===== config.mk =====
export PLATFORM = asap7
export DESIGN_NAME = operand_entry_flat
export DESIGN_NICKNAME = d
export VERILOG_FILES = /design/src/rtl/operand_entry_if.sv /design/src/rtl/operand_entry.sv /design/src/flat_wrapper.sv
export SDC_FILE = /design/constraint.sdc
export NUM_CORES = 1
export LEC_CHECK = 0
export ABC_AREA = 1
export BUFFER_PORTS_ARGS = -buffer_cell BUFx4_ASAP7_75t_R
export CORE_MARGIN = 0.5
export CORE_UTILIZATION = 50
export CORNER = TC
export CTS_CLUSTER_SIZE = 24
export DETAILED_ROUTE_END_ITERATION = 8
export GPL_ROUTABILITY_DRIVEN = 0
export PLACE_DENSITY = 0.69
export SYNTH_ARGS = -nofsm -noshare
export SYNTH_HDL_FRONTEND = slang
export SYNTH_SLANG_ARGS = --single-unit

===== constraint.sdc =====
# times in ps, capacitances in fF
create_clock -name clk -period 835 [get_ports clk]
set_input_delay 0 -clock clk [delete_from_list [all_inputs] [get_ports clk]]
set_output_delay 0 -clock clk [all_outputs]
set_load 2 [all_outputs]

===== src/rtl/operand_entry_if.sv =====
// Keypad-to-operand bus: decoded key strobes in, frozen BCD operand and status out.
interface operand_entry_if #(
   parameter int NUM_DIGITS = 3
);
   localparam int CW = $clog2(NUM_DIGITS + 1);

   logic                        key_valid;
   logic [3:0]                  key_code;
   logic                        start_new;
   logic [NUM_DIGITS-1:0][3:0]  bcds;
   logic                        negative;
   logic [CW-1:0]               digit_count;
   logic                        out_of_range;
   logic                        entry_done;
   logic                        locked;
   logic                        key_reject;

   modport master (
      output key_valid, key_code, start_new,
      input  bcds, negative, digit_count, out_of_range, entry_done, locked, key_reject
   );

   modport slave (
      input  key_valid, key_code, start_new,
      output bcds, negative, digit_count, out_of_range, entry_done, locked, key_reject
   );
endinterface


===== src/rtl/operand_entry.sv =====
// Keypad operand entry: accumulates BCD digits and a sign, freezes on enter until
// the controller releases it with start_new or the user presses clear.
module operand_entry #(
   parameter int          NUM_DIGITS = 3,
   parameter int unsigned MAX_POS    = 511,
   parameter int unsigned MAX_NEG    = 512
) (
   input  logic           clk,
   input  logic           rst,
   operand_entry_if.slave bus
);
   localparam int CW = $clog2(NUM_DIGITS + 1);
   localparam int MW = $clog2(10 ** NUM_DIGITS);

   localparam logic [3:0] KEY_SIGN  = 4'd10;
   localparam logic [3:0] KEY_BKSP  = 4'd11;
   localparam logic [3:0] KEY_CLEAR = 4'd12;
   localparam logic [3:0] KEY_ENTER = 4'd13;

   typedef enum logic [1:0] {EMPTY, ENTERING, FULL, LOCKED} state_t;

   state_t                     state_reg, state_next;
   logic [NUM_DIGITS-1:0][3:0] bcds_reg, bcds_next, bcds_up, bcds_dn;
   logic                       negative_reg, negative_next;
   logic [CW-1:0]              count_reg, count_next;
   logic                       oor_reg, oor_next;
   logic                       done_reg, done_next;
   logic                       reject_reg, reject_next;
   logic                       clear_op, enter_go;
   logic [MW-1:0]              mag_next;

   // Pre-shifted digit vectors for digit insert (up) and backspace (down).
   generate
      for (genvar gi = 0; gi < NUM_DIGITS; gi++) begin : g_shift
         if (gi == 0) begin : g_lo
            assign bcds_up[gi] = bus.key_code;
         end else begin : g_up
            assign bcds_up[gi] = bcds_reg[gi-1];
         end
         if (gi == NUM_DIGITS - 1) begin : g_hi
            assign bcds_dn[gi] = 4'd0;
         end else begin : g_dn
            assign bcds_dn[gi] = bcds_reg[gi+1];
         end
      end
   endgenerate

   always_ff @(posedge clk or posedge rst) begin
      if (rst) begin
         state_reg    <= EMPTY;
         bcds_reg     <= '0;
         negative_reg <= 1'b0;
         count_reg    <= '0;
         oor_reg      <= 1'b0;
         done_reg     <= 1'b0;
         reject_reg   <= 1'b0;
      end else begin
         state_reg    <= state_next;
         bcds_reg     <= bcds_next;
         negative_reg <= negative_next;
         count_reg    <= count_next;
         oor_reg      <= oor_next;
         done_reg     <= done_next;
         reject_reg   <= reject_next;
      end
   end

   always_comb begin
      state_next = state_reg;
      if (clear_op) begin
         state_next = EMPTY;
      end else if (state_reg == LOCKED || enter_go) begin
         state_next = LOCKED;
      end else if (count_next == '0) begin
         state_next = EMPTY;
      end else if (count_next == CW'(NUM_DIGITS)) begin
         state_next = FULL;
      end else begin
         state_next = ENTERING;
      end
   end

   // start_new outranks any simultaneous key, which is dropped silently.
   always_comb begin
      bcds_next     = bcds_reg;
      negative_next = negative_reg;
      count_next    = count_reg;
      done_next     = 1'b0;
      reject_next   = 1'b0;
      clear_op      = 1'b0;
      enter_go      = 1'b0;
      if (bus.start_new) begin
         clear_op = 1'b1;
      end else if (bus.key_valid) begin
         if (bus.key_code <= 4'd9) begin
            if (state_reg == LOCKED || count_reg == CW'(NUM_DIGITS)) begin
               reject_next = 1'b1;
            end else if (!(count_reg == '0 && bus.key_code == 4'd0)) begin
               bcds_next  = bcds_up;
               count_next = count_reg + CW'(1);
            end
         end else if (bus.key_code == KEY_SIGN) begin
            if (state_reg == LOCKED) reject_next = 1'b1;
            else negative_next = ~negative_reg;
         end else if (bus.key_code == KEY_BKSP) begin
            if (state_reg == LOCKED || count_reg == '0) begin
               reject_next = 1'b1;
            end else begin
               bcds_next  = bcds_dn;
               count_next = count_reg - CW'(1);
            end
         end else if (bus.key_code == KEY_CLEAR) begin
            clear_op = 1'b1;
         end else if (bus.key_code == KEY_ENTER) begin
            if (state_reg == LOCKED) begin
               reject_next = 1'b1;
            end else begin
               enter_go  = 1'b1;
               done_next = 1'b1;
            end
         end
      end
      if (clear_op) begin
         bcds_next     = '0;
         negative_next = 1'b0;
         count_next    = '0;
      end
   end

   always_comb begin
      mag_next = '0;
      for (int i = NUM_DIGITS - 1; i >= 0; i--) begin
         mag_next = MW'(mag_next * MW'(10)) + MW'(bcds_next[i]);
      end
      oor_next = negative_next ? (32'(mag_next) > MAX_NEG) : (32'(mag_next) > MAX_POS);
   end

   assign bus.bcds         = bcds_reg;
   assign bus.negative     = negative_reg;
   assign bus.digit_count  = count_reg;
   assign bus.out_of_range = oor_reg;
   assign bus.entry_done   = done_reg;
   assign bus.locked       = (state_reg == LOCKED);
   assign bus.key_reject   = reject_reg;
endmodule


===== src/flat_wrapper.sv =====
// flat-port wrapper written by rule: the top's interface ports become plain ports
module operand_entry_flat 
#(
   parameter int          NUM_DIGITS = 3,
   parameter int unsigned MAX_POS    = 511,
   parameter int unsigned MAX_NEG    = 512
)
  (clk, rst, bus_key_valid, bus_key_code, bus_start_new, bus_bcds, bus_negative, bus_digit_count, bus_out_of_range, bus_entry_done, bus_locked, bus_key_reject);
  operand_entry_if #(.NUM_DIGITS(NUM_DIGITS)) bus_i ();
  input  logic clk;
  input  logic rst;
  input wire logic [$bits(bus_i.key_valid)-1:0] bus_key_valid;
  input wire logic [$bits(bus_i.key_code)-1:0] bus_key_code;
  input wire logic [$bits(bus_i.start_new)-1:0] bus_start_new;
  output wire logic [$bits(bus_i.bcds)-1:0] bus_bcds;
  output wire logic [$bits(bus_i.negative)-1:0] bus_negative;
  output wire logic [$bits(bus_i.digit_count)-1:0] bus_digit_count;
  output wire logic [$bits(bus_i.out_of_range)-1:0] bus_out_of_range;
  output wire logic [$bits(bus_i.entry_done)-1:0] bus_entry_done;
  output wire logic [$bits(bus_i.locked)-1:0] bus_locked;
  output wire logic [$bits(bus_i.key_reject)-1:0] bus_key_reject;
  assign bus_i.key_valid = bus_key_valid;
  assign bus_i.key_code = bus_key_code;
  assign bus_i.start_new = bus_start_new;
  assign bus_bcds = bus_i.bcds;
  assign bus_negative = bus_i.negative;
  assign bus_digit_count = bus_i.digit_count;
  assign bus_out_of_range = bus_i.out_of_range;
  assign bus_entry_done = bus_i.entry_done;
  assign bus_locked = bus_i.locked;
  assign bus_key_reject = bus_i.key_reject;
  operand_entry #(.NUM_DIGITS(NUM_DIGITS), .MAX_POS(MAX_POS), .MAX_NEG(MAX_NEG)) u_core (.clk(clk), .rst(rst), .bus(bus_i));
endmodule

## Yosys cells after proc, flatten, opt, wreduce, memory -nomap -nowiden

Index checks and enable logic that the tools add are counted.

| operators by class | value |
|---|---|
| order comparisons | 3 |
| bitwise logic cells | 1 |
| muxes and demuxes | 53 |
| add/sub/neg operators | 4 |
| reduce and logical (&&, ||, !) cells | 7 |
| $mul | 2 |
| equal/unequal tests | 7 |

Operator list:

| kind | count |
|---|---|
| 2-to-1 mux 12 bit | 9 |
| 2-to-1 mux 1 bit | 31 |
| 2-to-1 mux 2 bit | 13 |
| adder 10 x 4 -> 10 bit | 2 |
| == test 4 bit (second input constant) | 4 |
| > comparator 10 bit (second input constant) | 1 |
| > comparator 10 x 9 -> 1 bit (second input constant) | 1 |
| multiplier 10 x 3 -> 9 bit (second input constant) | 1 |
| multiplier 4 x 3 -> 7 bit (second input constant) | 1 |
| == test 2 bit (second input constant) | 3 |
| <= comparator 4 bit (second input constant) | 1 |
| logical NOT 2 bit | 2 |
| logical NOT 4 bit | 1 |
| logical OR 1 bit | 3 |
| adder 2 x 1 -> 2 bit (second input constant) | 1 |
| subtractor 2 x 1 -> 2 bit (second input constant) | 1 |
| logical AND 1 bit | 1 |
| NOT 1 bit | 1 |

| storage, ports and cells | value |
|---|---|
| logic and storage cells | 86 |
| output and inout bits | 19 |
| input bits | 8 |
| flip-flop bits (word level) | 20 |

## Depth between registers and ports, before layout

Gate-level depths: netlist of the first run.

| depth | value |
|---|---|
| word-level depth | 15 |
| mapped depth | 27 |
| depth with buffers taken out | 27 |

## Worst setup path before layout of the first run

OpenSTA, ideal clock, no wires.

| timing path | value |
|---|---|
| path kind | register to register |
| start point | register u_core.count_reg[0], in the netlist u_core.bus.digit_count[0] |
| end point | register u_core.oor_reg, in the netlist u_core.bus.out_of_range |
| setup time | 20.5 ps |
| arrival time | 771.8 ps |
| period minus slack after synthesis | 792.2 ps |
| slack | 42.8 ps |
| cell stages (with the launch flop) | 24 |
| required time | 814.5 ps |
| path buffers | 1 |
| path through | DFFASRHQNx1 > AND2x2 > NOR2x2 > NAND2x2 > AND2x2 > OR3x1 > AO21x1 > OA211x2 > FAx1 > FAx1 > BUFx2 > INVx1 > NAND2x1 > AOI21x1 > FAx1 > AO21x1 > AO21x1 > FAx1 > INVx1 > NAND2x1 > AOI21x1 > OAI21x1 > NOR2x1 > NOR2x2 |

RTL lines:

| element | RTL line | source |
|---|---|---|
| start: declaration | operand_entry.sv:25 | `logic [CW-1:0] count_reg, count_next;` |
| start signal: assignment | operand_entry.sv:61 | `count_reg <= count_next;` |
| end signal: assignment | operand_entry.sv:62 | `oor_reg <= oor_next;` |
| end: declaration | operand_entry.sv:26 | `logic oor_reg, oor_next;` |

==> flow_summary.yaml, run 1 <==
outcome:
  outcome: "finished clean"
clock_network:
  cts_root_buffer: "BUFx2"
  cts_tree: "done"
  htreeDepth: 1
  numCtsBuffers: 3
  clockBufferDepth: 2
  clock_sinks: 20
  clkLatencyLatePin_ps: 49
  cts_resized: 0
  clk_pin_slew_ps: 39
worst_setup_path:
  critPathMaxStageDelay_ps: 85
  critPathSlowestCell: "DFFASRHQNx1"
  r2r_slack_ps: 38
  required_ps: 869
  path_cells: "AND2x2 -> NOR2x2 -> NAND2x2 -> AND2x2 -> OR3x1 -> AO21x1 -> OA211x2 -> FAx1 -> FAx1 -> BUFx3 -> INVx1 -> NAND2x1 -> AOI21x1 -> FAx1 -> AO21x1 -> AO21x1 -> FAx1 -> INVx1 -> NAND2x1 -> AOI21x1 -> OAI21x1 -> NOR2x1 -> NOR2x2"
  crit_path_start_kind: "register"
  cp_num_buf_inv: 3
  crit_type: "register to register"
  critical_path.top_delay_family: "simple AND/OR/NAND/NOR gates"
  worstPathMaxFanout: 7
  critPathArrivalTime_ps: 830
  endpoint_kind: "register"
  cp_common_cell: "FAx1"
logic_synthesis:
  async_flop_share_pct: 100
  synth.most_common_cell: "INVx1"
  synth_common_cells: "61 x INVx1, 47 x AOI21x1, 41 x NAND2x1"
  syn_area_per_cell_um2: 0.115
  yosysTopAreaCell: "DFFASRHQNx1"
  synth-compound-area-share_pct: 32.5
  yosys.area_share.simple_pct: 32.8
  yosysSeqAreaShare_pct: 18.3
  synthFlopType: "DFFASRHQNx1"
  syn_inst: 362
  synthXorXnorAreaFrac_pct: 4.29
  synth_area_um2: 41.5
  yosysUniqueCellTypes: 30
  netlist_top_cells_area: "DFFASRHQNx1 18%, AOI21x1 13%, OAI21x1 11%"
  synth-seq-cells: 20
  synth_comb_area_leader: "simple AND/OR/NAND/NOR gates"
  yosysTopAreaCellShare_pct: 18.3
  synth-adder-area-share_pct: 2.95
  yosysWarnings: 1
sta:
  max_slew.worst_pin.slew_ps: 174
  min_period_ps: 797
  finalSetupViolations: 0
  fin_skew_ps: 4.49
  hold_viol: 0
  drv_slew: 0
  grt_setup_unrepaired: "no"
  max_freq_mhz: 1260
  max_slew_margin_pct: 45.5
  hold_slack_ps: 3.53
  post-route-period-util_pct: 95.4
route:
  wl_um: 780
  dr.pass1.iters: 4
  ant_nets: 0
  viasPerCell: 6.56
  drcViolationCount: 0
  drt_iter0_drc: 61
  num_vias: 3190
  routedWlPerCell_um: 1.60
hold_path:
  min_path_type: "input pin to register"
die:
  die_w_um: 10.1
  io_pins: 27
  rows: 33
  die_h_um: 10.1
  dieArea_um2: 102
  core_um2: 80.4
  initial_core_util_pct: 51.6
power:
  sw_frac_of_total_pct: 53.1
  cellInternalPower_uw: 49.4
  switchingPower_uw: 55.9
  pwr-share-seq_pct: 20.9
  pwr-share-clk_pct: 13.3
  power_density_mw_per_mm2: 2200
  p_comb_share_pct: 65.8
  power_uw: 105
  vdd_ir_drop_max_mv: 0.619
  p_leak_uw: 0.0366
global_route:
  grt-ovfl-total: 0
  grt_max_degree: 21
  grt.total_usage_pct: 9.98
  grt_pass1_wl_mm: 1.32
  grt_pass1_vias: 2835
placement:
  dp.cells: 470
  portBuffers: 26
  hpwl_um: 673
final_layout:
  fill_cells: 453
  nNetsFinal: 435
  stdcell_count: 486
  largest_reg_flops: 12
  area_growth_pct: 15.6
  num_antenna_cells: 0
  drive_above_1_share_pct: 24.5
  fin_util_pct: 59.7
flow_run:
  maxCapViolCount: 0
## stage by stage
stage          TNS (ps)  setup WS [ps]  instance area (um2)
6_report              0           38.5                 48.0
5_1_grt               0           3.53                 48.0
4_1_cts               0           7.07                 47.5
3_5_place_dp      -21.7          -21.7                 46.7
3_3_place_gp     -0.327         -0.327                 46.7
2_1_floorplan         0           42.8                 42.3
## logic make-up after synthesis
logic type               count (synthesis)
AO/OA/AOI/OAI                          117
AND/OR/NAND/NOR                        130
flip-flops                              20
XOR/XNOR                                11
adder cells (fa/ha/maj)                  6
other                                    1
buffers and inverters                   77
## final timing paths
kind,to,depth (start not counted),from
min reg2reg,u_core.bus.bcds[2],2,u_core.bus.bcds[6]
min,u_core.bus.bcds[3],4,bus_key_code[3]
max in group asynchronous,u_core.bus.digit_count[0],3,rst
max,u_core.bus.out_of_range,23,u_core.bus.digit_count[0]
min in group asynchronous,u_core.bus.out_of_range,3,rst
max reg2reg,u_core.bus.out_of_range,23,u_core.bus.digit_count[0]
## what timing repair did
item,in CTS,in global routing
endpoints found under the hold margin,23,0
pin swaps,1,2
setup buffers,2,5
setup endpoints to repair,1,1
hold buffers,5,0
## worst register-to-register path, stage delays in order (launching register included)
cell and delay (ps):
DFFASRHQNx1 85, AND2x2 42, NOR2x2 24, NAND2x2 22
AND2x2 32, OR3x1 28, AO21x1 20, OA211x2 39
FAx1 39, FAx1 67, BUFx3 27, INVx1 30
NAND2x1 35, AOI21x1 28, FAx1 40, AO21x1 25
AO21x1 22, FAx1 60, INVx1 39, NAND2x1 26
AOI21x1 14, OAI21x1 12, NOR2x1 17, NOR2x2 11
## power groups by stage
stage	logic (uW)	registers, uW	clock network (uW)
floorplan	57.7	22.4	0
global placement	66.0	22.6	0
detailed placement	66.7	22.6	0
CTS	68.2	22.0	14.1
global route	72.8	22.1	14.7
finish	69.3	22.0	14.0
## cell usage in the layout, fill, tap and decap left out, types with 7 or more instances in the layout
cell type and instances:
AO21x1 15, BUFx3 10, BUFx4 26, AND2x2 10
OAI21x1 39, INVx2 7, OR3x1 7, NAND2x2 7
NOR2x1 37, XOR2x2 7, TIEHIx1 20, DFFASRHQNx1 20
NAND3x1 7, BUFx2 8, NOR2x2 12, AOI21x1 47
NAND2x1 41, INVx1 61
## final cells by class
cell class,instances,area (um2),share of cell area [%]
clock buffer,3,0.219,0.456
clock inverter,1,0.0729,0.152
inverter,71,3.30,6.87
multi-input combinational,264,30.1,62.8
sequential,20,7.58,15.8
tap,66,1.92,4.01
tie,20,0.875,1.82
timing repair buffer,41,3.89,8.12
## routing by layer
| metal | global-route usage, % | vias up | routed length [um] |
|---|---|---|---|
| M5 | 0.717 | 0 | 8 |
| M3 | 19.8 | 154 | 385 |
| M6 | 0 | 0 | 0 |
| M4 | 1.79 | 15 | 65 |
| M1 | - | 1248 | - |
| M2 | 26.1 | 1773 | 320 |
| M7 | 0 | - | 0 |
(Power assumes the default switching activity.)
==> run 2: changes to the inputs <==
ABC_AREA = not set   (was 1)
PLACE_DENSITY = 0.7   (was 0.69)
==> flow_summary.yaml, run 2 <==
logic_synthesis:
  synth-seq-cells: 20
  yosysUniqueCellTypes: 43
  yosysTopAreaCellShare_pct: 22.3
  synth-compound-area-share_pct: 32.3
  yosysSeqAreaShare_pct: 22.3
  synthXorXnorAreaFrac_pct: 6.59
  synth-adder-area-share_pct: 4.75
  netlist_top_cells_area: "DFFASRHQNx1 22%, XNOR2x2 6.1%, OA21x2 5.7%"
  syn_area_per_cell_um2: 0.123
  async_flop_share_pct: 100
  synth_comb_area_leader: "compound AO/OA/AOI/OAI gates"
  synth_area_um2: 34.1
  synthFlopType: "DFFASRHQNx1"
  yosys.area_share.simple_pct: 23.6
  syn_inst: 276
  synth_common_cells: "38 x INVx1, 21 x AO21x1, 20 x AND2x2, 20 x DFFASRHQNx1, 19 x OA21x2"
  yosysTopAreaCell: "DFFASRHQNx1"
  yosysWarnings: 1
  synth.most_common_cell: "INVx1"
sta:
  max_freq_mhz: 1240
  min_period_ps: 806
  post-route-period-util_pct: 96.5
  hold_viol: 0
  max_slew_margin_pct: 44.1
  fin_tns_setup_ps: 0
  max_slew.worst_pin.slew_ps: 179
  grt_setup_unrepaired: "no"
  hold_slack_ps: 9.44
  fin_skew_ps: 6.11
  finalSetupViolations: 0
  drv_slew: 0
die:
  io_pins: 27
  rows: 30
  initial_core_util_pct: 51.2
  die_h_um: 9.25
  die_w_um: 9.25
  core_um2: 66.5
  dieArea_um2: 85.6
power:
  switchingPower_uw: 36.3
  p_comb_share_pct: 57.6
  cellInternalPower_uw: 46.9
  power_density_mw_per_mm2: 2100
  pwr-share-clk_pct: 16.6
  pwr-share-seq_pct: 25.8
  sw_frac_of_total_pct: 43.6
  vdd_ir_drop_max_mv: 0.606
  p_leak_uw: 0.0331
placement:
  portBuffers: 26
  hpwl_um: 528
  dp.cells: 373
route:
  ant_nets: 0
  num_vias: 2632
  wl_m2_um: 269
  wl_um: 670
  dr.pass1.iters: 3
  wl_m4_um: 53
  viasPerCell: 6.82
  topRoutingLayerUsed: "M5"
  route.m3.wl_um: 338
  routedWlPerCell_um: 1.74
  drt_iter0_drc: 48
  drcViolationCount: 0
worst_setup_path:
  critical_path.top_delay_family: "compound AO/OA/AOI/OAI gates"
  critPathArrivalTime_ps: 857
  critPathMaxStageDelay_ps: 74
  required_ps: 887
  crit_path_start_kind: "register"
  endpoint_kind: "register"
  critPathSlowestCell: "DFFASRHQNx1"
  cp_num_buf_inv: 2
  crit_type: "register to register"
  cp_common_cell: "FAx1"
  path_cells: "OA22x2 -> OA211x2 -> OA21x2 -> OA22x2 -> INVx3 -> FAx1 -> FAx1 -> XNOR2x2 -> AND3x1 -> OR3x1 -> NAND2x1 -> FAx1 -> OR2x2 -> OA21x2 -> OR3x1 -> OA211x2 -> FAx1 -> INVx1 -> NOR2x1 -> OA31x2 -> OR3x1"
  worstPathMaxFanout: 11
final_layout:
  final_common_cell: "INVx1"
  num_antenna_cells: 0
  stdcell_count: 386
  final_cell_mix: "38 x INVx1, 26 x BUFx4, 21 x AO21x1"
  nNetsFinal: 341
  largest_reg_flops: 12
  area_growth_pct: 16.2
  drive_above_1_share_pct: 42.6
global_route:
  grt.total_usage_pct: 9.66
  grt_pass1_vias: 2248
  grt_max_degree: 21
  grt_pass1_wl_mm: 1.08
  grt-ovfl-total: 0
clock_network:
  clock_sinks: 20
  clockBufferDepth: 2
  clkLatencyLatePin_ps: 50
  cts_root_buffer: "BUFx2"
  numCtsBuffers: 3
  clk_pin_slew_ps: 40
  cts_tree: "done"
  htreeDepth: 1
outcome:
  outcome: "finished clean"
flow_run:
  maxCapViolCount: 0
hold_path:
  min_path_type: "input pin to register"
-- run 2: timing repair --
action                                  CTS  global route
endpoints found under the hold margin    14             1
gates resized for setup                   0             1
endpoints found under the setup margin    0             1
hold buffers                              6             1
setup buffers                             0             2
-- run 2: through the flow --
stage | worst slack, ps | total power [uW] | util, % | area [um2]
final | 29.2 | 83.2 | 59.5 | 39.6
after global routing | 2.36 | 86.5 | 59.5 | 39.6
after detailed placement | 9.19 | 69.3 | 57.8 | 38.4
after floorplan | 0.0868 | 61.9 | - | 34.9
after global placement | 21.7 | 69.1 | 57.8 | 38.4
after CTS | 7.52 | 83.2 | 58.9 | 39.1
-- run 2: worst reg2reg max path: stages (launching register included) --
cell	delay [ps]
DFFASRHQNx1	74
OA22x2	50
OA211x2	54
OA21x2	32
OA22x2	42
INVx3	23
FAx1	33
FAx1	33
XNOR2x2	49
AND3x1	25
OR3x1	47
NAND2x1	27
FAx1	33
OR2x2	32
OA21x2	24
OR3x1	28
OA211x2	39
FAx1	71
INVx1	24
NOR2x1	15
OA31x2	27
OR3x1	29
-- run 2: path summary, 6_finish.rpt --
path	to	slack, ps	start	depth (start not counted)
worst max-delay path	u_core.bus.out_of_range	29	u_core.bus.digit_count[0]	21
worst min-delay path	u_core.bus.entry_done	9	bus_key_code[1]	4
worst max register to register	u_core.bus.out_of_range	29	u_core.bus.digit_count[0]	21
worst min register to register	u_core.bus.bcds[0]	71	u_core.bus.bcds[4]	1
max in group asynchronous	u_core.bus.bcds[8]	787	rst	3
min in group asynchronous	u_core.bus.out_of_range	11	rst	3
-- run 2: routing by layer --
metal	vias up	track usage, %
M7	-	0
M6	0	0
M5	0	1.28
M4	15	2.04
M3	143	18.8
M2	1440	24.8
M1	1034	-
-- run 2: kinds of logic after synthesis --
family	Yosys count
compound gates	89
other cells	1
flops	20
fa+ha+maj	9
simple gates	85
xor+xnor	14
buf+inv	58
-- run 2: power groups by stage --
stage / clock network (uW) / registers [uW] / logic [uW]
2_1_floorplan: 0 / 21.8 / 40.1
3_3_place_gp: 0 / 22.3 / 46.8
3_5_place_dp: 0 / 22.3 / 47.0
4_1_cts: 14.1 / 21.6 / 47.5
5_1_grt: 14.8 / 21.6 / 50.1
6_report: 13.8 / 21.5 / 47.9
-- run 2: layout make-up --
type                       instances  area [um2]
clock buffer                       3       0.219
clock inverter                     1      0.0729
fill                             366        26.9
inverter                          43        2.06
multi-input combinational        197        23.1
sequential                        20        7.58
tap                               60        1.75
tie                               20       0.875
timing repair buffer              42        3.95
==> run 3: changes to the inputs <==
PLACE_DENSITY = 0.8   (was 0.7)
==> flow_summary.yaml, run 3 (synthesis gave the netlist of run 2 again) <==
outcome:
  outcome: "finished clean"
global_route:
  grtUsagem2_pct: 24.2
  grt_pass1_vias: 2349
  grt-busiest-layer: "M2"
  m4_usage_pct: 2.13
  grt.total_usage_pct: 9.59
  grt_max_degree: 21
  grt_pass1_wl_mm: 1.07
  m3_usage_pct: 18.9
  grt-ovfl-total: 0
sta:
  max_slew.worst_pin.slew_ps: 169
  max_freq_mhz: 1240
  finalSetupViolations: 0
  post-route-period-util_pct: 96.8
  min_period_ps: 808
  grt_setup_unrepaired: "no"
  max_slew_margin_pct: 47.1
  hold_viol: 0
  drv_slew: 0
  fin_skew_ps: 5.46
  fin_tns_setup_ps: 0
power:
  power_density_mw_per_mm2: 2090
  vdd_ir_drop_max_mv: 0.580
  p_leak_uw: 0.0337
final_layout:
  largest_reg_flops: 12
  nNetsFinal: 341
  design_area_um2: 39.7
  fin_util_pct: 59.7
  area_growth_pct: 16.5
  drive_above_1_share_pct: 42.9
  final_cell_mix: "38 x INVx1, 26 x BUFx4, 21 x AO21x1"
  final_common_cell: "INVx1"
  num_antenna_cells: 0
worst_setup_path:
  cp_num_buf_inv: 1
  required_ps: 887
  path_cells: "BUFx3 -> AND2x2 -> OR5x1 -> AO21x2 -> AOI221x1 -> AND2x2 -> FAx1 -> FAx1 -> XNOR2x2 -> AND3x1 -> OR3x2 -> NAND2x1 -> FAx1 -> OR2x2 -> OA21x2 -> OR3x1 -> OA211x2 -> FAx1 -> AND3x1 -> OA211x2 -> OR3x1"
  cp_num_cells: 21
  crit_path_start_kind: "register"
  critPathSlowestCell: "DFFASRHQNx1"
  rr_worst_depth: 21
  critical_path.top_delay_family: "simple AND/OR/NAND/NOR gates"
  critPathMaxStageDelay_ps: 84
  cp_common_cell: "FAx1"
  crit_type: "register to register"
  endpoint_kind: "register"
  worstPathMaxFanout: 6
  critPathArrivalTime_ps: 860
clock_network:
  clock_sinks: 20
  numCtsBuffers: 3
  cts_root_buffer: "BUFx2"
  clockBufferDepth: 2
  cts_tree: "done"
  clk_pin_slew_ps: 40
  clkLatencyLatePin_ps: 49
  htreeDepth: 1
route:
  routedWlPerCell_um: 1.75
  dr.pass1.iters: 4
  num_vias: 2691
  ant_nets: 0
  drcViolationCount: 0
  wl_um: 676
  viasPerCell: 6.97
  drt_iter0_drc: 43
placement:
  portBuffers: 26
  hpwl_um: 528
  placed_cell_area_um2: 38.2
die:
  die_w_um: 9.25
  core_um2: 66.5
  die_h_um: 9.25
  dieArea_um2: 85.6
  io_pins: 27
  rows: 30
  initial_core_util_pct: 51.2
hold_path:
  min_path_type: "input pin to register"
  holdPathStages: 3
flow_run:
  maxCapViolCount: 0
[run 3: layout make-up]
cell class | count | area [um2]
Tie cell | 20 | 0.875
Sequential cell | 20 | 7.58
Tap cell | 60 | 1.75
Multi-Input combinational cell | 197 | 23.1
Timing Repair Buffer | 42 | 4.04
Inverter | 43 | 2.06
Fill cell | 328 | 26.8
Clock inverter | 1 | 0.0729
Clock buffer | 3 | 0.219
[run 3: timing repair]
action | CTS | global route
hold endpoints to repair | 23 | 0
setup buffers | 0 | 6
setup endpoints to repair | 0 | 1
gates resized for setup | 0 | 2
hold buffers | 5 | 0
[run 3: path summary, 6_finish.rpt]
path	to	slack (ps)	start
worst max-delay path	u_core.bus.out_of_range	27	u_core.bus.digit_count[0]
worst min-delay path	u_core.bus.key_reject	2	bus_key_valid
worst max register to register	u_core.bus.out_of_range	27	u_core.bus.digit_count[0]
worst min register to register	u_core.bus.bcds[0]	75	u_core.bus.bcds[4]
max in group asynchronous	u_core.bus.bcds[7]	792	rst
min in group asynchronous	u_core.bus.out_of_range	8	rst
[run 3: per-stage QoR]
stage / setup slack, ps / cells / total power, uW / hold WS [ps]
final: 27.0 / 386 / 83.0 / 1.75
after floorplan: 0.0868 / 295 / 61.9 / 18.7
after global routing: 3.27 / 386 / 85.9 / 0.609
after detailed placement: 11.7 / 371 / 68.7 / 44.0
after CTS: 10.1 / 380 / 82.7 / 0.409
after global placement: 22.1 / 371 / 68.4 / 44.0
[run 3: power breakdown]
part / total (uW) / internal, uW / switching (uW)
clock: 14.0 / 4.24 / 9.74
combinational: 47.3 / 22.4 / 24.9
sequential: 21.6 / 19.8 / 1.84
total: 83.0 / 46.4 / 36.5
[run 3: worst min-delay path, delay by kind of cell]
kind	cells	cell delay (ps)
AND/OR/NAND/NOR	1	28
buffers and inverters	1	27
AO/OA/AOI/OAI	1	18
[run 3: metal layers]
metal / vias to the layer above / wire length (um)
M1: 1034 / -
M2: 1451 / 253
M3: 188 / 333
M4: 18 / 78
M5: 0 / 10
M6: 0 / 0
M7: - / 0
